--- src/rtl/task_dispatcher_if.sv ---
// Op bus, sorter words and host handshake shared between task_dispatcher and its tasks/host.
// The dispatcher side uses the master modport; tasks and host drive through slave.
interface task_dispatcher_if #(
   parameter int N_TASKS = 8
);
   logic [8*N_TASKS-1:0] sorter_in;
   logic [N_TASKS-1:0]   exe_flag;
   logic [15:0]          host_op;
   logic                 host_valid;
   logic                 host_ready;
   logic [15:0]          op_out;
   logic                 op_valid;
   logic [3:0]           cur_task;
   logic                 busy;
   logic [7:0]           err_cnt;

   modport master (
      input  sorter_in, exe_flag, host_op, host_valid,
      output host_ready, op_out, op_valid, cur_task, busy, err_cnt
   );

   modport slave (
      output sorter_in, exe_flag, host_op, host_valid,
      input  host_ready, op_out, op_valid, cur_task, busy, err_cnt
   );
endinterface

--- src/rtl/task_dispatcher.sv ---
// Picks the highest-priority ready task, issues Execute, waits for its ack, runs a time slice,
// then issues Finish; forwards host op words while idle. Optional: DISPATCH_ROUND_ROBIN_EN.
module task_dispatcher #(
   parameter int N_TASKS      = 8,
   parameter int SLICE_CYCLES = 1000,
   parameter int ACK_TIMEOUT  = 64
) (
   input  logic              CLK,
   input  logic              RST,
   task_dispatcher_if.master bus
);
   localparam int IDX_W   = (N_TASKS > 1) ? $clog2(N_TASKS) : 1;
   localparam int SLICE_W = $clog2(SLICE_CYCLES);
   localparam int ACK_W   = (ACK_TIMEOUT > 1) ? $clog2(ACK_TIMEOUT) : 1;

   localparam logic [SLICE_W-1:0] SLICE_LAST = SLICE_W'(SLICE_CYCLES - 1);
   localparam logic [ACK_W-1:0]   ACK_LAST   = ACK_W'(ACK_TIMEOUT - 1);
   localparam logic [3:0]         OP_EXECUTE = 4'h7;
   localparam logic [3:0]         OP_FINISH  = 4'hF;

   typedef enum logic [2:0] {
      S_IDLE, S_SEL, S_EXE, S_ACK, S_RUN, S_FIN
   } state_e;

   state_e             state_q;
   logic [IDX_W-1:0]   idx_q;
   logic [3:0]         id_q;
   logic [SLICE_W-1:0] slice_cnt_q;
   logic [ACK_W-1:0]   ack_cnt_q;
   logic [15:0]        op_out_q;
   logic               op_valid_q;
   logic [3:0]         cur_task_q;
   logic               busy_q;
   logic [7:0]         err_cnt_q;

   logic [IDX_W-1:0]   start_idx;
   logic               win_found_d;
   logic [IDX_W-1:0]   win_idx_d;
   logic [3:0]         win_id_d;
   logic [3:0]         win_prio_d;

`ifdef DISPATCH_ROUND_ROBIN_EN
   logic [IDX_W-1:0]   last_idx_q;

   assign start_idx = (int'(last_idx_q) == N_TASKS - 1) ? '0 : last_idx_q + 1'b1;
`else
   assign start_idx = '0;
`endif

   // Scan slots starting at start_idx; strict '>' keeps the first slot met on a priority tie.
   always_comb begin
      // NOTE: every output of a combinational block gets a default first, so no path leaves it
      // unassigned and no latch is inferred.
      win_found_d = 1'b0;
      win_idx_d   = '0;
      win_id_d    = '0;
      win_prio_d  = '0;
      for (int k = 0; k < N_TASKS; k++) begin
         int slot;
         slot = int'(start_idx) + k;
         if (slot >= N_TASKS) slot = slot - N_TASKS;
         if (bus.sorter_in[8*slot +: 8] != 8'h00 &&
             (!win_found_d || bus.sorter_in[8*slot +: 4] > win_prio_d)) begin
            win_found_d = 1'b1;
            win_idx_d   = IDX_W'(slot);
            win_id_d    = bus.sorter_in[8*slot+4 +: 4];
            win_prio_d  = bus.sorter_in[8*slot +: 4];
         end
      end
   end

   // NOTE: state and registered outputs use non-blocking assignments so every register samples
   // the pre-edge values of the others, independent of statement order.
   always_ff @(posedge CLK) begin
      if (RST) begin
         state_q     <= S_IDLE;
         idx_q       <= '0;
         id_q        <= '0;
         slice_cnt_q <= '0;
         ack_cnt_q   <= '0;
         op_out_q    <= '0;
         op_valid_q  <= 1'b0;
         cur_task_q  <= '0;
         busy_q      <= 1'b0;
         err_cnt_q   <= '0;
`ifdef DISPATCH_ROUND_ROBIN_EN
         last_idx_q  <= IDX_W'(N_TASKS - 1);
`endif
      end else begin
         op_valid_q <= 1'b0;
         unique case (state_q)
            S_IDLE: begin
               if (bus.host_valid) begin
                  op_out_q   <= bus.host_op & 16'h0FFF;
                  op_valid_q <= 1'b1;
               end else if (|bus.sorter_in) begin
                  busy_q  <= 1'b1;
                  state_q <= S_SEL;
               end
            end
            S_SEL: begin
               if (win_found_d) begin
                  idx_q      <= win_idx_d;
                  id_q       <= win_id_d;
                  op_out_q   <= {4'h0, win_id_d, OP_EXECUTE, 4'h0};
                  op_valid_q <= 1'b1;
                  state_q    <= S_EXE;
`ifdef DISPATCH_ROUND_ROBIN_EN
                  last_idx_q <= win_idx_d;
`endif
               end else begin
                  // Every slot dropped between detection and selection.
                  busy_q  <= 1'b0;
                  state_q <= S_IDLE;
               end
            end
            S_EXE: begin
               ack_cnt_q  <= '0;
               cur_task_q <= id_q;
               state_q    <= S_ACK;
            end
            S_ACK: begin
               if (bus.exe_flag[idx_q]) begin
                  slice_cnt_q <= '0;
                  state_q     <= S_RUN;
               end else if (ack_cnt_q == ACK_LAST) begin
                  if (err_cnt_q != 8'hFF) err_cnt_q <= err_cnt_q + 8'd1;
                  cur_task_q <= '0;
                  busy_q     <= 1'b0;
                  state_q    <= S_IDLE;
               end else begin
                  ack_cnt_q <= ack_cnt_q + 1'b1;
               end
            end
            S_RUN: begin
               slice_cnt_q <= slice_cnt_q + 1'b1;
               if (bus.sorter_in[8*idx_q +: 8] == 8'h00 || slice_cnt_q == SLICE_LAST) begin
                  op_out_q   <= {4'h0, id_q, OP_FINISH, 4'h0};
                  op_valid_q <= 1'b1;
                  cur_task_q <= '0;
                  state_q    <= S_FIN;
               end
            end
            S_FIN: begin
               busy_q  <= 1'b0;
               state_q <= S_IDLE;
            end
            default: state_q <= S_IDLE;
         endcase
      end
   end

   assign bus.host_ready = (state_q == S_IDLE) && !RST;
   assign bus.op_out     = op_out_q;
   assign bus.op_valid   = op_valid_q;
   assign bus.cur_task   = cur_task_q;
   assign bus.busy       = busy_q;
   assign bus.err_cnt    = err_cnt_q;
endmodule

--- src/flat_wrapper.sv ---
// flat-port wrapper written by rule: the top's interface ports become plain ports
module task_dispatcher_flat 
#(
   parameter int N_TASKS      = 8,
   parameter int SLICE_CYCLES = 1000,
   parameter int ACK_TIMEOUT  = 64
)
  (CLK, RST, bus_sorter_in, bus_exe_flag, bus_host_op, bus_host_valid, bus_host_ready, bus_op_out, bus_op_valid, bus_cur_task, bus_busy, bus_err_cnt);
  task_dispatcher_if #(.N_TASKS(N_TASKS)) bus_i ();
  input  logic CLK;
  input  logic RST;
  input wire logic [$bits(bus_i.sorter_in)-1:0] bus_sorter_in;
  input wire logic [$bits(bus_i.exe_flag)-1:0] bus_exe_flag;
  input wire logic [$bits(bus_i.host_op)-1:0] bus_host_op;
  input wire logic [$bits(bus_i.host_valid)-1:0] bus_host_valid;
  output wire logic [$bits(bus_i.host_ready)-1:0] bus_host_ready;
  output wire logic [$bits(bus_i.op_out)-1:0] bus_op_out;
  output wire logic [$bits(bus_i.op_valid)-1:0] bus_op_valid;
  output wire logic [$bits(bus_i.cur_task)-1:0] bus_cur_task;
  output wire logic [$bits(bus_i.busy)-1:0] bus_busy;
  output wire logic [$bits(bus_i.err_cnt)-1:0] bus_err_cnt;
  assign bus_i.sorter_in = bus_sorter_in;
  assign bus_i.exe_flag = bus_exe_flag;
  assign bus_i.host_op = bus_host_op;
  assign bus_i.host_valid = bus_host_valid;
  assign bus_host_ready = bus_i.host_ready;
  assign bus_op_out = bus_i.op_out;
  assign bus_op_valid = bus_i.op_valid;
  assign bus_cur_task = bus_i.cur_task;
  assign bus_busy = bus_i.busy;
  assign bus_err_cnt = bus_i.err_cnt;
  task_dispatcher #(.N_TASKS(N_TASKS), .SLICE_CYCLES(SLICE_CYCLES), .ACK_TIMEOUT(ACK_TIMEOUT)) u_core (.CLK(CLK), .RST(RST), .bus(bus_i));
endmodule
--- config.mk ---
export PLATFORM = ihp-sg13g2
export DESIGN_NAME = task_dispatcher_flat
export DESIGN_NICKNAME = d
export VERILOG_FILES = /design/src/rtl/task_dispatcher_if.sv /design/src/rtl/task_dispatcher.sv /design/src/flat_wrapper.sv
export SDC_FILE = /design/constraint.sdc
export NUM_CORES = 1
export LEC_CHECK = 0
export BUFFER_PORTS_ARGS = -buffer_cell sg13g2_buf_2
export CORE_MARGIN = 17
export CORE_UTILIZATION = 50
export CTS_CLUSTER_DIAMETER = 30
export CTS_CLUSTER_SIZE = 5
export DETAILED_ROUTE_END_ITERATION = 6
export PLACE_DENSITY = 0.79
export SYNTH_ARGS = -nofsm -noshare
export SYNTH_HDL_FRONTEND = slang
export SYNTH_SLANG_ARGS = --single-unit
--- constraint.sdc ---
create_clock -name CLK -period 6.79 [get_ports CLK]
set_input_delay 1.358 -clock CLK [delete_from_list [all_inputs] [get_ports CLK]]
set_output_delay 1.358 -clock CLK [all_outputs]
set_load 0.05 [all_outputs]
## Word-level counts from Yosys, hierarchy flattened

Index checks and enable logic that the tools add are counted.

| word-level totals | value |
|---|---|
| register bits after elaboration | 56 |
| output and inout port bits | 31 |

| cells by class | value |
|---|---|
| $add $sub $neg | 3 |
| $lt $le $gt $ge | 8 |
| eq/ne operators | 19 |
| shift operators | 1 |
| mux-type cells | 62 |
| bitwise gates (word level) | 1 |
| reduce and logical (&&, ||, !) cells | 48 |

Operators with widths:

| operator | count |
|---|---|
| 4-bit 2-to-1 mux | 18 |
| 8-bit nonzero test | 8 |
| 64-bit OR reduction | 1 |
| 64-bit by 7-bit indexed part select with 8-bit output | 1 |
| 16-bit 2-to-1 mux | 3 |
| 16-bit case mux with 3 select lines | 1 |
| 4-bit > comparator | 7 |
| 3-bit 2-to-1 mux | 9 |
| 10-bit case mux with 2 select lines | 1 |
| 1-bit 2-to-1 mux | 18 |
| 4-bit AND reduction | 4 |
| 3-bit case mux with 5 select lines | 1 |
| 6-bit 2-to-1 mux | 2 |
| 4-bit case mux with 3 select lines | 1 |
| 6-bit case mux with 2 select lines | 1 |
| 10-bit by 1-bit adder with 10-bit output (second input constant) | 1 |
| 10-bit equality test (second input constant) | 1 |
| 10-bit 2-to-1 mux | 1 |
| 2-bit by 1-bit inequality test with 1-bit output (second input constant) | 5 |
| 2-bit inequality test (second input constant) | 5 |
| 8-bit by 1-bit adder with 8-bit output (second input constant) | 1 |
| 1-bit logical AND | 8 |
| 1-bit logical NOT | 8 |
| 8-bit logical NOT | 1 |
| 21 further kinds | 35 |

## Logic depth before layout (Yosys ltp)

Gate-level depths: netlist of the first run.

| depth | value |
|---|---|
| depth after elaboration | 32 |
| mapped depth | 32 |
| gate-level depth less buffers | 23 |

## Worst setup path after synthesis of the first run

Ideal clock, no wire load.

| path | value |
|---|---|
| path type | input to register |
| start point | input bus_sorter_in[2] |
| end point | register u_core.op_out_q[9], in the netlist u_core.bus.op_out[9] |
| setup time | 0.117 ns |
| arrival time | 5.079 ns |
| required time | 6.673 ns |
| path slack | 1.594 ns |
| stages on the path | 29 |
| buffers on the path | 6 |
| cells stage by stage | buf_8 -> or4_1 -> o21ai_1 -> a221oi_1 -> and3_1 -> buf_4 -> xnor2_1 -> a21o_1 -> nor4_1 -> o21ai_1 -> nand4_1 -> and2_1 -> buf_4 -> mux2_1 -> a221oi_1 -> mux2_1 -> a221oi_1 -> and3_1 -> buf_8 -> mux2_2 -> a21oi_2 -> nand2b_1 -> buf_4 -> a221oi_1 -> o21ai_1 -> and2_1 -> buf_8 -> a221oi_1 -> a21o_1 |

| on the way | value |
|---|---|
| cells in the longest elaborated chain, start to end | 32 |
| elaborated cells between the ends (all ways) | 60 |
| those cells by class | order compare: 7; eq/ne: 2; shift: 1; mux: 25; reduce/logical: 25 |

Ends and longest elaborated chain:

| what | RTL line | RTL |
|---|---|---|
| start, declared | flat_wrapper.sv:12 | `input wire logic [$bits(bus_i.sorter_in)-1:0] bus_sorter_in;` |
| 8-bit nonzero test | task_dispatcher.sv:62 | `if (bus.sorter_in[8*slot +: 8] != 8'h00 &&` |
| 4-bit 2-to-1 mux / 1-bit 2-to-1 mux (equally long branches) | task_dispatcher.sv:62 |  |
| 4-bit > comparator / 1-bit logical NOT (equally long branches) | task_dispatcher.sv:63 | `(!win_found_d \|\| bus.sorter_in[8*slot +: 4] > win_prio_d)) begin` |
| 1-bit logical OR | task_dispatcher.sv:63 |  |
| 1-bit logical AND | task_dispatcher.sv:62 |  |
| 4-bit 2-to-1 mux / 1-bit 2-to-1 mux (equally long branches) | task_dispatcher.sv:62 |  |
| 4-bit > comparator / 1-bit logical NOT (equally long branches) | task_dispatcher.sv:63 |  |
| 1-bit logical OR | task_dispatcher.sv:63 |  |
| [... 16 more ...] | - |  |
| 1-bit logical AND | task_dispatcher.sv:62 |  |
| 4-bit 2-to-1 mux / 1-bit 2-to-1 mux (equally long branches) | task_dispatcher.sv:62 |  |
| 4-bit > comparator / 1-bit logical NOT (equally long branches) | task_dispatcher.sv:63 |  |
| 1-bit logical OR | task_dispatcher.sv:63 |  |
| 1-bit logical AND | task_dispatcher.sv:62 |  |
| 4-bit 2-to-1 mux / 1-bit 2-to-1 mux (equally long branches) | task_dispatcher.sv:62 |  |
| 16-bit 2-to-1 mux / 2-bit by 1-bit inequality test with 1-bit output (equally long branches) | - |  |
| 16-bit case mux with 3 select lines / 4-bit AND reduction (equally long branches) | - |  |
| end signal, assigned | task_dispatcher.sv:94 | `op_out_q <= bus.host_op & 16'h0FFF;` |
| end signal, assigned | task_dispatcher.sv:105 | `op_out_q <= {4'h0, win_id_d, OP_EXECUTE, 4'h0};` |
| end signal, assigned | task_dispatcher.sv:138 | `op_out_q <= {4'h0, id_q, OP_FINISH, 4'h0};` |
| end, declared | task_dispatcher.sv:30 | `logic [15:0] op_out_q;` |

Several ways; a longest one is shown, not always the timed one. The select of a mux whose other input is x is not followed.
A chain may end at the register's enable or synchronous reset.

## Final worst setup path of the first run

| path | value |
|---|---|
| start point | input bus_sorter_in[3] |
| end point | register u_core.id_q[1] |

| on the way | value |
|---|---|
| cells in the longest elaborated chain, start to end | 31 |
| elaborated cells between the ends (all ways) | 53 |
| those cells by class | order compare: 7; mux: 23; reduce/logical: 23 |

Ends and longest elaborated chain:

| what | RTL line | RTL |
|---|---|---|
| 8-bit nonzero test | task_dispatcher.sv:62 |  |
| 4-bit 2-to-1 mux / 1-bit 2-to-1 mux (equally long branches) | task_dispatcher.sv:62 |  |
| 4-bit > comparator / 1-bit logical NOT (equally long branches) | task_dispatcher.sv:63 |  |
| 1-bit logical OR | task_dispatcher.sv:63 |  |
| 1-bit logical AND | task_dispatcher.sv:62 |  |
| 4-bit 2-to-1 mux / 1-bit 2-to-1 mux (equally long branches) | task_dispatcher.sv:62 |  |
| 4-bit > comparator / 1-bit logical NOT (equally long branches) | task_dispatcher.sv:63 |  |
| 1-bit logical OR | task_dispatcher.sv:63 |  |
| [... 15 more ...] | - |  |
| 1-bit logical OR | task_dispatcher.sv:63 |  |
| 1-bit logical AND | task_dispatcher.sv:62 |  |
| 4-bit 2-to-1 mux / 1-bit 2-to-1 mux (equally long branches) | task_dispatcher.sv:62 |  |
| 4-bit > comparator / 1-bit logical NOT (equally long branches) | task_dispatcher.sv:63 |  |
| 1-bit logical OR | task_dispatcher.sv:63 |  |
| 1-bit logical AND | task_dispatcher.sv:62 |  |
| 1-bit 2-to-1 mux | task_dispatcher.sv:62 |  |
| 2-bit AND reduction (no line) | - |  |
| end signal, assigned | task_dispatcher.sv:104 | `id_q <= win_id_d;` |
| end, declared | task_dispatcher.sv:27 | `logic [3:0] id_q;` |

Several ways; a longest one is shown, not always the timed one.

==> run_results.csv, run 1 <==
group,metric,value,unit
die,initial_core_util,51.8,%
grt,grt_pass1_vias,5249,
synthesis,synthDistinctLibCells,38,
final_layout,seqCellArea,2550,µm²
min_path,hold_path_depth,2,
final_layout,mostFrequentLayoutCell,"buf_2",
clock_network,clk_latency,230,ps
grt,grt-ovfl-total,0,
die,die-area,27700,µm²
sta,timing.fmax,162,MHz
sta,drv_fanout,0,
placement,dp_slack,508,ps
synthesis,syn_area,8780,µm²
grt,grt_first_pass_wirelength,32500,µm
drt,ant_nets,0,
grt,grt_max_degree,9,
synthesis,synthFlopType,"dfrbpq_1",
worst_setup_path,crit_type,"in -> reg",
sta,rsz0062_at_grt,"false",
die,die_x,167,µm
clock_network,post_cts_resize_count,0,
clock_network,clock-sinks,52,
final_layout,finish.utilization,59.2,%
final_layout,diodes,0,
placement,hpwl,17100,µm
die,io_pins,122,
placement,gp_congestion,0.577,
clock_network,numCtsBuffers,9,
clock_network,cts_root_buffer,"buf_4",
worst_setup_path,critPathMaxFanout,8,
sta,fin_tns_setup,0,ps
sta,fin_ws,633,ps
drt,wl_per_cell,23.9,µm
sta,max_slew_margin,76.8,%
drt,routed_wirelength,20100,µm
synthesis,synth.avg_cell_area,12.8,µm²
drt,drt-metal2-wl,10600,µm
worst_setup_path,critPathArrivalTime,6270,ps
drt,drc,0,
final_layout,nFillCells,976,
clock_network,post-cts-setup-buffer-count,0,
final_layout,nets,931,
die,core_area,17000,µm²
power_and_ir_drop,power.density,84.0,nW/µm²
die,num_rows,34,
synthesis,synth_warnings,1,
min_path,hold_path.class,"reg -> reg",
worst_setup_path,reg2reg_to,"u_core.bus.op_out[10]$_SDFFE_PP0P_",
worst_setup_path,crit_required,6900,ps
power_and_ir_drop,report.power.total,0.844,mW
worst_setup_path,ff2ff_path_depth,12,
power_and_ir_drop,ir_worst_vdd,0.00110,V
clock_network,cts_tree,"built",
worst_setup_path,rrSetupSlack,4820,ps
sta,min_period,6160,ps
worst_setup_path,r2r-start,"u_core.idx_q[0]$_SDFFE_PP0P_",
min_path,min_from,"u_core.bus.cur_task[1]$_SDFFE_PP0P_",
synthesis,yosysSeqAreaShare,29.0,%
sta,fin_crit_sh,90.7,%
final_layout,area_growth,14.3,%
status,outcome,"finished clean",
final_layout,final_cell_mix,"113 x buf_2, 83 x nor2_1, 71 x o21ai_1, 66 x nand2_1, 57 x a21oi_1",
sta,hold_viol_final,0,
power_and_ir_drop,leakage,470,nW
clock_network,cts_buffer_depth,2,
sta,setup_viol,0,
worst_setup_path,cp-end-kind,"register",
synthesis,synth-seq-cells,52,
grt,antenna_found_initial,0,
clock_network,clk_pin_slew,50,ps
grt,grt_usage,9.69,%
drt,drt_pass1_iterations,5,
synthesis,synthCells,686,
sta,slew_viol_final,0,
clock_network,h-tree-depth,3,
sta,tightest_slew,581,ps
die,die_y,167,µm
final_layout,layout-drive-gt1-share,16.0,%
placement,portBuffers,113,
drt,vias,5372,
drt,routed_via_density,6.38,
drt,metal3_length,8280,µm
sta,fin_skew,4.18,ps
flow_run,drv_cap,0,
final_layout,multi_input_area,5510,µm²
worst_setup_path,start_kind,"input pin",
clock_network,ctsHoldBuffers,0,
min_path,min_delay_worst_endpoint,"u_core.bus.cur_task[1]$_SDFFE_PP0P_",
die,n_tap_cell,0,
drt,drt_iter0_markers,374,
drt,dr_wl_metal4,1210,µm
==> per-layer routing <==
metal / global-route usage [%] / up-vias / part of all wire, %
Metal1: - / 2715 / -
Metal2: 26.6 / 2393 / 53
Metal3: 13.7 / 260 / 41
Metal4: 0.230 / 4 / 6.0
Metal5: 0 / - / 0.060
==> report_power, final <==
group	total, mW	switching, mW	internal, mW
Combinational	0.280	0.169	0.111
Clock	0.116	0.0646	0.0507
Sequential	0.448	0.0103	0.437
==> sequential cells by signal, indices dropped and copies added, names as in the netlist <==
register             flops
u_core.bus.busy          1
u_core.bus.op_valid      1
u_core.ack_cnt_q         6
u_core.id_q              4
u_core.idx_q             3
u_core.bus.cur_task      4
u_core.slice_cnt_q      10
u_core.bus.op_out       12
u_core.state_q           3
u_core.bus.err_cnt       8
==> synth_stat cells, types with 8 or more instances <==
library cell | number | area share (%)
nor2_1 | 83 | 6.9
o21ai_1 | 71 | 7.3
nand2_1 | 66 | 5.5
a21oi_1 | 57 | 5.9
dfrbpq_1 | 52 | 29
inv_1 | 38 | 2.4
buf_1 | 36 | 3.0
and2_1 | 32 | 3.3
a22oi_1 | 24 | 3.0
nand3_1 | 23 | 2.4
mux2_1 | 22 | 4.5
nor4_1 | 19 | 2.4
a221oi_1 | 17 | 2.8
nor3_1 | 16 | 1.7
nand2b_1 | 14 | 1.4
nand3b_1 | 11 | 1.6
a21o_1 | 10 | 1.4
nand4_1 | 10 | 1.2
nor2b_1 | 9 | 0.93
or2_1 | 9 | 0.93
xnor2_1 | 8 | 1.3
==> area by class of cell <==
cell class                      instances  share of cell area, %
Multi-Input combinational cell        544                   54.9
Sequential cell                        52                   25.4
Timing Repair Buffer                  139                   12.1
Tie cell                               56                   4.05
Inverter                               38                   2.06
Clock buffer                            9                   1.30
Clock inverter                          4                  0.217
==> cells by family after synthesis <==
| kind of cell | share of synthesized area, % |
|---|---|
| muxes | 6.51 |
| other | 0.165 |
| buffers and inverters | 8.04 |
| and+or+nand+nor | 32.4 |
| AOI/OAI and AO/OA | 21.4 |
| xor gates and xnor gates | 2.48 |
| DFF | 29.0 |
==> worst max-delay path, stage by stage <==
cell	delay (ps)
buf_2	60
buf_1	120
nand2b_2	180
nand4_1	100
nand3_1	140
a221oi_1	510
mux2_1	290
a21oi_2	120
a221oi_1	130
o21ai_1	190
nand4_1	200
and2_1	180
a221oi_1	220
a221oi_1	160
buf_1	180
buf_1	170
or2_1	150
a221oi_1	180
and3_1	190
mux2_2	220
a21oi_2	80
nand2b_1	190
a221oi_1	240
o21ai_1	160
and2_1	180
a221oi_1	240
nand2b_1	120
==> worst max-delay path by stage <==
| stage | from | end | cells after the start |
|---|---|---|---|
| after floorplan | bus_sorter_in[2] | u_core.bus.op_out[9]$_SDFFE_PP0P_ | 29 |
| after global placement | bus_sorter_in[3] | u_core.bus.op_out[9]$_SDFFE_PP0P_ | 28 |
| after detailed placement | bus_sorter_in[3] | u_core.bus.op_out[9]$_SDFFE_PP0P_ | 27 |
| after CTS | bus_sorter_in[3] | u_core.bus.op_out[9]$_SDFFE_PP0P_ | 27 |
| after global routing | bus_sorter_in[3] | u_core.id_q[1]$_SDFFE_PP0P_ | 27 |
| final | bus_sorter_in[3] | u_core.id_q[1]$_SDFFE_PP0P_ | 27 |
==> per-stage QoR <==
step | std cells | area (µm²) | hold WS (ps)
after floorplan | 740 | 9170 | 268
after global placement | 829 | 9890 | 280
after detailed placement | 829 | 9890 | 287
after CTS | 842 | 10000 | 300
after global routing | 842 | 10000 | 311
final | 842 | 10000 | 297
Note: power is estimated with default switching activity, not from simulation.
==> inputs of run 2 (changes only) <==
==> constraint.sdc (replaced) <==
create_clock -name CLK -period 7.35 [get_ports CLK]
set_input_delay 1.47 -clock CLK [delete_from_list [all_inputs] [get_ports CLK]]
set_output_delay 1.47 -clock CLK [all_outputs]
set_load 0.05 [all_outputs]
==> run_results.csv, run 2 (synthesized netlist as in run 1, its figures left out) <==
group,metric,value,unit
sta,min_period,6600,ps
placement,portBuffers,113,
drt,metal3_length,8400,µm
sta,timing.fmax,152,MHz
power_and_ir_drop,power.density,78.0,nW/µm²
final_layout,final_area,10000,µm²
clock_network,cts_root_buffer,"buf_4",
die,num_rows,34,
grt,grt_usage,9.76,%
worst_setup_path,path_common_cell,"a221oi_1",
sta,drv_fanout,0,
die,core_area,17000,µm²
clock_network,cts_buffer_depth,2,
die,die_x,167,µm
worst_setup_path,ff2ff_path_depth,11,
drt,drc,0,
worst_setup_path,r2r-start,"u_core.idx_q[0]$_SDFFE_PP0P_",
min_path,hold_path.class,"reg -> reg",
die,io_pins,122,
power_and_ir_drop,p_int,0.553,mW
status,outcome,"finished clean",
sta,fin_skew,4.56,ps
worst_setup_path,reg2reg_to,"u_core.bus.op_out[11]$_SDFFE_PP0P_",
clock_network,post_cts_resize_count,0,
clock_network,clk_latency,240,ps
grt,grt_first_pass_wirelength,32400,µm
worst_setup_path,startpoint,"bus_sorter_in[3]",
clock_network,clk_pin_slew,50,ps
clock_network,cts_tree,"built",
worst_setup_path,critPathMaxFanout,8,
power_and_ir_drop,leakage,468,nW
sta,hold_viol_final,0,
clock_network,ctsHoldBuffers,0,
final_layout,final_cell_mix,"113 x buf_2, 83 x nor2_1, 71 x o21ai_1, 66 x nand2_1, 57 x a21oi_1",
worst_setup_path,cp.depth,27,
worst_setup_path,critPathMaxStageDelay,520,ps
final_layout,multi_input_area,5510,µm²
final_layout,largest_reg_flops,12,
power_and_ir_drop,p_comb_share,33.2,%
final_layout,finish.utilization,59.1,%
power_and_ir_drop,switchingPower,0.228,mW
flow_run,drv_cap,0,
clock_network,numCtsBuffers,9,
final_layout,layoutNonFillerInstCount,840,
min_path,min_from,"u_core.ack_cnt_q[5]$_SDFFE_PP0P_",
sta,rsz0062_at_grt,"false",
power_and_ir_drop,swShare,29.1,%
placement,hpwl,17100,µm
drt,drt-metal2-wl,10700,µm
grt,grt_max_degree,9,
clock_network,post-cts-setup-buffer-count,0,
final_layout,nFillCells,986,
final_layout,mostFrequentLayoutCell,"buf_2",
grt,grt-ovfl-total,0,
worst_setup_path,start_kind,"input pin",
drt,routed_wirelength,20300,µm
die,n_tap_cell,0,
drt,ant_nets,0,
die,die_y,167,µm
final_layout,diodes,0,
sta,max_slew_margin,76.6,%
power_and_ir_drop,p_seq_share,53.0,%
placement,dp_cells,827,
die,initial_core_util,51.8,%
final_layout,nets,929,
drt,drt_iter0_markers,411,
sta,fin_crit_sh,89.8,%
drt,dr_wl_metal4,1190,µm
placement,dpl_cell_area,9870,µm²
clock_network,h-tree-depth,3,
final_layout,seqCellArea,2550,µm²
worst_setup_path,crit_buf_inv,4,
final_layout,layout-drive-gt1-share,16.1,%
worst_setup_path,crit_required,7470,ps
grt,grt_pass1_vias,5172,
min_path,hold_path_depth,2,
grt,antenna_found_initial,0,
power_and_ir_drop,power_frac_clock,13.9,%
clock_network,clock-sinks,52,
worst_setup_path,worst_path_max_delay_cell,"a221oi_1",
worst_setup_path,rrSetupSlack,5370,ps
power_and_ir_drop,ir_worst_vdd,0.00102,V
sta,slew_viol_final,0,
worst_setup_path,cp_top_family,"compound AO/OA/AOI/OAI gates",
sta,tightest_slew,586,ps
worst_setup_path,critPathArrivalTime,6720,ps
final_layout,area_growth,14.2,%
power_and_ir_drop,report.power.total,0.782,mW
sta,fin_tns_setup,0,ps
worst_setup_path,cp-end-kind,"register",
sta,setup_viol,0,
worst_setup_path,crit_type,"in -> reg",
die,die-area,27700,µm²
drt,drt_pass1_iterations,5,
drt,wl_per_cell,24.2,µm
placement,gp_congestion,0.576,
worst_setup_path,endpoint,"u_core.bus.op_out[9]$_SDFFE_PP0P_",
drt,vias,5437,
drt,routed_via_density,6.47,
[run 2: worst min-delay path by stage]
stage / to / slack, ps
3_3_place_gp: u_core.ack_cnt_q[5]$_SDFFE_PP0P_ / 280
5_1_grt: u_core.ack_cnt_q[5]$_SDFFE_PP0P_ / 320
3_5_place_dp: u_core.ack_cnt_q[5]$_SDFFE_PP0P_ / 290
4_1_cts: u_core.ack_cnt_q[5]$_SDFFE_PP0P_ / 300
2_1_floorplan: u_core.ack_cnt_q[5]$_SDFFE_PP0P_ / 270
6_report: u_core.ack_cnt_q[5]$_SDFFE_PP0P_ / 300
[run 2: final cells by class]
type / instances / share of cell area [%]
inverters: 38 / 2.06
clock inverters: 4 / 0.217
clock buffers: 9 / 1.30
flip-flops and latches: 52 / 25.4
repair buffers: 137 / 12.0
tie cells: 56 / 4.05
multi-input cells: 544 / 55.0
[run 2: worst min-delay path, cell delays in order (launching register included)]
cell,delay [ps]
dfrbpq_1,190
inv_1,30
a21oi_1,50
[run 2: routing by layer]
layer   up-vias  part of all wire (%)  GRT usage [%]
Metal5        -                0.0098              0
Metal4        2                   5.8          0.213
Metal3      282                    41           13.8
Metal2     2448                    53           26.7
Metal1     2705                     -              -
[run 2: metrics by stage]
step,hold WS [ps],setup slack [ps]
2_1_floorplan,268,2040
3_3_place_gp,280,834
3_5_place_dp,286,667
4_1_cts,301,918
5_1_grt,323,369
6_report,296,751
[run 2: power by group through the flow]
stage	Sequential [mW]	Combinational (mW)	Clock, mW
after floorplan	0.433	0.186	0
after global placement	0.419	0.246	0
after detailed placement	0.420	0.254	0
after CTS	0.414	0.255	0.111
after global routing	0.415	0.283	0.122
final	0.414	0.259	0.108
==> inputs of run 3 (changes only) <==
--- a/config.mk
+++ b/config.mk
@@ -5,13 +5,13 @@
 export SDC_FILE = /design/constraint.sdc
 export NUM_CORES = 1
 export LEC_CHECK = 0
-export BUFFER_PORTS_ARGS = -buffer_cell sg13g2_buf_2
 export CORE_MARGIN = 17
 export CORE_UTILIZATION = 50
 export CTS_CLUSTER_DIAMETER = 30
 export CTS_CLUSTER_SIZE = 5
 export DETAILED_ROUTE_END_ITERATION = 6
-export PLACE_DENSITY = 0.79
+export DONT_BUFFER_PORTS = 1
+export PLACE_DENSITY = 0.71
 export SYNTH_ARGS = -nofsm -noshare
 export SYNTH_HDL_FRONTEND = slang
 export SYNTH_SLANG_ARGS = --single-unit
==> constraint.sdc (replaced) <==
create_clock -name CLK -period 7.35 [get_ports CLK]
set_input_delay 1.8375 -clock CLK [delete_from_list [all_inputs] [get_ports CLK]]
set_output_delay 1.8375 -clock CLK [all_outputs]
set_load 0.05 [all_outputs]
==> run_results.csv, run 3 (synthesized netlist as in run 1, its figures left out) <==
group,metric,value,unit
worst_setup_path,cp_top_family,"compound AO/OA/AOI/OAI gates",
sta,fin_ws,863,ps
sta,max_slew_margin,60.8,%
worst_setup_path,critPathMaxFanout,8,
power_and_ir_drop,p_seq_share,58.4,%
sta,min_period,6490,ps
drt,metal3_length,7800,µm
flow_run,drv_cap,0,
power_and_ir_drop,ir_worst_vdd,0.00109,V
worst_setup_path,crit_required,7470,ps
final_layout,final_cell_mix,"83 x nor2_1, 71 x o21ai_1, 66 x nand2_1, 57 x a21oi_1",
clock_network,clock-sinks,52,
placement,dp_cells,704,
sta,drv_fanout,0,
worst_setup_path,endpoint,"u_core.bus.op_out[9]$_SDFFE_PP0P_",
grt,grt-ovfl-total,0,
grt,gr-usage-metal2,25.3,%
drt,routed_via_density,6.85,
drt,dr_wl_metal4,974,µm
drt,ant_nets,0,
sta,hold_viol_final,0,
power_and_ir_drop,p_int,0.535,mW
sta,hold_ws,317,ps
worst_setup_path,r2r-start,"u_core.idx_q[0]$_SDFFE_PP0P_",
worst_setup_path,crit_buf_inv,0,
clock_network,clk_latency,230,ps
die,initial_core_util,51.8,%
final_layout,largest_reg_flops,12,
status,outcome,"finished clean",
final_layout,nFillCells,1005,
die,n_tap_cell,0,
worst_setup_path,critPathMaxStageDelay,450,ps
sta,rsz0062_at_grt,"false",
power_and_ir_drop,p_comb_share,27.1,%
clock_network,cts_tree,"built",
power_and_ir_drop,power_frac_clock,14.6,%
die,io_pins,122,
clock_network,cts_root_buffer,"buf_4",
worst_setup_path,startpoint,"bus_sorter_in[2]",
die,die_x,167,µm
grt,grt.metal3_usage,12.8,%
die,die-area,27700,µm²
power_and_ir_drop,power.density,83.2,nW/µm²
clock_network,cts_buffer_depth,2,
worst_setup_path,worst_path_max_delay_cell,"a221oi_1",
grt,antenna_found_initial,0,
sta,slew_viol_final,0,
sta,fin_tns_setup,0,ps
power_and_ir_drop,swShare,27.9,%
power_and_ir_drop,switchingPower,0.207,mW
worst_setup_path,reg2reg_to,"u_core.bus.op_out[10]$_SDFFE_PP0P_",
clock_network,post-cts-setup-buffer-count,0,
clock_network,post_cts_resize_count,0,
min_path,hold_path_depth,2,
sta,fin_crit_sh,88.3,%
drt,drc,0,
final_layout,area_growth,1.67,%
drt,drt_pass1_iterations,4,
worst_setup_path,cp.depth,23,
final_layout,layout-drive-gt1-share,3.07,%
grt,grt-busiest-layer,"Metal2",
worst_setup_path,crit_type,"in -> reg",
min_path,hold_path.class,"reg -> reg",
placement,portBuffers,0,
drt,routed_wirelength,19000,µm
worst_setup_path,path_common_cell,"a221oi_1",
placement,dp_slack,754,ps
final_layout,layoutNonFillerInstCount,717,
sta,timing.fmax,154,MHz
worst_setup_path,rrSetupSlack,5300,ps
die,die_y,167,µm
drt,vias,4915,
grt,grt_pass1_vias,4680,
drt,wl_per_cell,26.5,µm
grt,grt_max_degree,38,
sta,fin_skew,4.10,ps
final_layout,mostFrequentLayoutCell,"nor2_1",
worst_setup_path,crit_chain,"nand2b_1 -> nand4_1 -> nand3_1 -> a221oi_1 -> mux2_1 -> a21o_1 -> o21ai_1 -> a221oi_1 -> o21ai_1 -> and2_1 -> mux2_1 -> a221oi_1 -> mux2_1 -> a221oi_1 -> nand3_1 -> a22oi_1 -> a21oi_2 -> nand2b_1 -> a221oi_1 -> o21ai_1 -> and2_1 -> a221oi_1 -> a21o_1",
placement,gp_congestion,0.548,
sta,tightest_slew,984,ps
die,core_area,17000,µm²
worst_setup_path,critPathArrivalTime,6600,ps
grt,grt_first_pass_wirelength,30200,µm
grt,grt_usage,9.17,%
clock_network,h-tree-depth,3,
worst_setup_path,start_kind,"input pin",
sta,setup_viol,0,
power_and_ir_drop,leakage,527,nW
final_layout,nets,806,
drt,drt_iter0_markers,367,
placement,hpwl,15700,µm
die,num_rows,34,
grt,grt_use_metal4,0.230,%
clock_network,clk_pin_slew,50,ps
worst_setup_path,cp-end-kind,"register",
clock_network,ctsHoldBuffers,0,
drt,drt-metal2-wl,10200,µm
clock_network,numCtsBuffers,9,
worst_setup_path,ff2ff_path_depth,12,
final_layout,diodes,0,
==> run 3: changes by cell type in the layout (fill, tap and decap cells not counted), sizes merged <==
| cell | before | now |
|---|---|---|
| buf | 146 | 23 |
==> run 3: layout make-up <==
type,count,area (µm²),area share [%]
multi-input combinational,544,5510,61.8
sequential,52,2550,28.5
inverter,38,207,2.32
clock buffer,9,131,1.46
clock inverter,4,21.8,0.244
tie,56,406,4.55
timing repair buffer,14,102,1.14
==> run 3: per-stage QoR <==
step | util, % | cell area (µm²) | power (mW)
global placement | 51.7 | 8780 | 0.632
detailed placement | 51.7 | 8780 | 0.638
CTS | 52.6 | 8930 | 0.744
finish | 52.6 | 8930 | 0.743
global route | 52.6 | 8930 | 0.780
floorplan | - | 9170 | 0.619
==> run 3: worst register-to-register path, stage delays in order, from the launching register on <==
cell and delay (ps):
dfrbpq_1 310, mux4_1 290, mux2_1 120, o21ai_1 70, a21oi_1 100, nor2_1 60, a21oi_1 100, nor2_1 360
buf_1 230, nor2_1 70, a21oi_1 90, nand2_1 70, o21ai_1 40
==> run 3: layer usage <==
metal   share of wire, %  vias to the layer above
Metal1                 -                     2463
Metal2                54                     2261
Metal3                41                      191
Metal5                 0                        -
Metal4               5.1                        0
==> run 3: worst min-delay path by stage <==
stage / start / endpoint / slack [ps]
floorplan: u_core.ack_cnt_q[5]$_SDFFE_PP0P_ / u_core.ack_cnt_q[5]$_SDFFE_PP0P_ / 270
global placement: u_core.ack_cnt_q[5]$_SDFFE_PP0P_ / u_core.ack_cnt_q[5]$_SDFFE_PP0P_ / 280
detailed placement: u_core.ack_cnt_q[5]$_SDFFE_PP0P_ / u_core.ack_cnt_q[5]$_SDFFE_PP0P_ / 300
CTS: u_core.ack_cnt_q[5]$_SDFFE_PP0P_ / u_core.ack_cnt_q[5]$_SDFFE_PP0P_ / 320
global route: u_core.ack_cnt_q[5]$_SDFFE_PP0P_ / u_core.ack_cnt_q[5]$_SDFFE_PP0P_ / 340
finish: u_core.ack_cnt_q[5]$_SDFFE_PP0P_ / u_core.ack_cnt_q[5]$_SDFFE_PP0P_ / 320
==> run 3: power groups by stage <==
stage | clock [mW] | sequential, mW | combinational, mW
2_1_floorplan | 0 | 0.433 | 0.186
3_3_place_gp | 0 | 0.439 | 0.193
3_5_place_dp | 0 | 0.440 | 0.198
4_1_cts | 0.111 | 0.434 | 0.199
5_1_grt | 0.121 | 0.435 | 0.224
6_report | 0.108 | 0.434 | 0.201
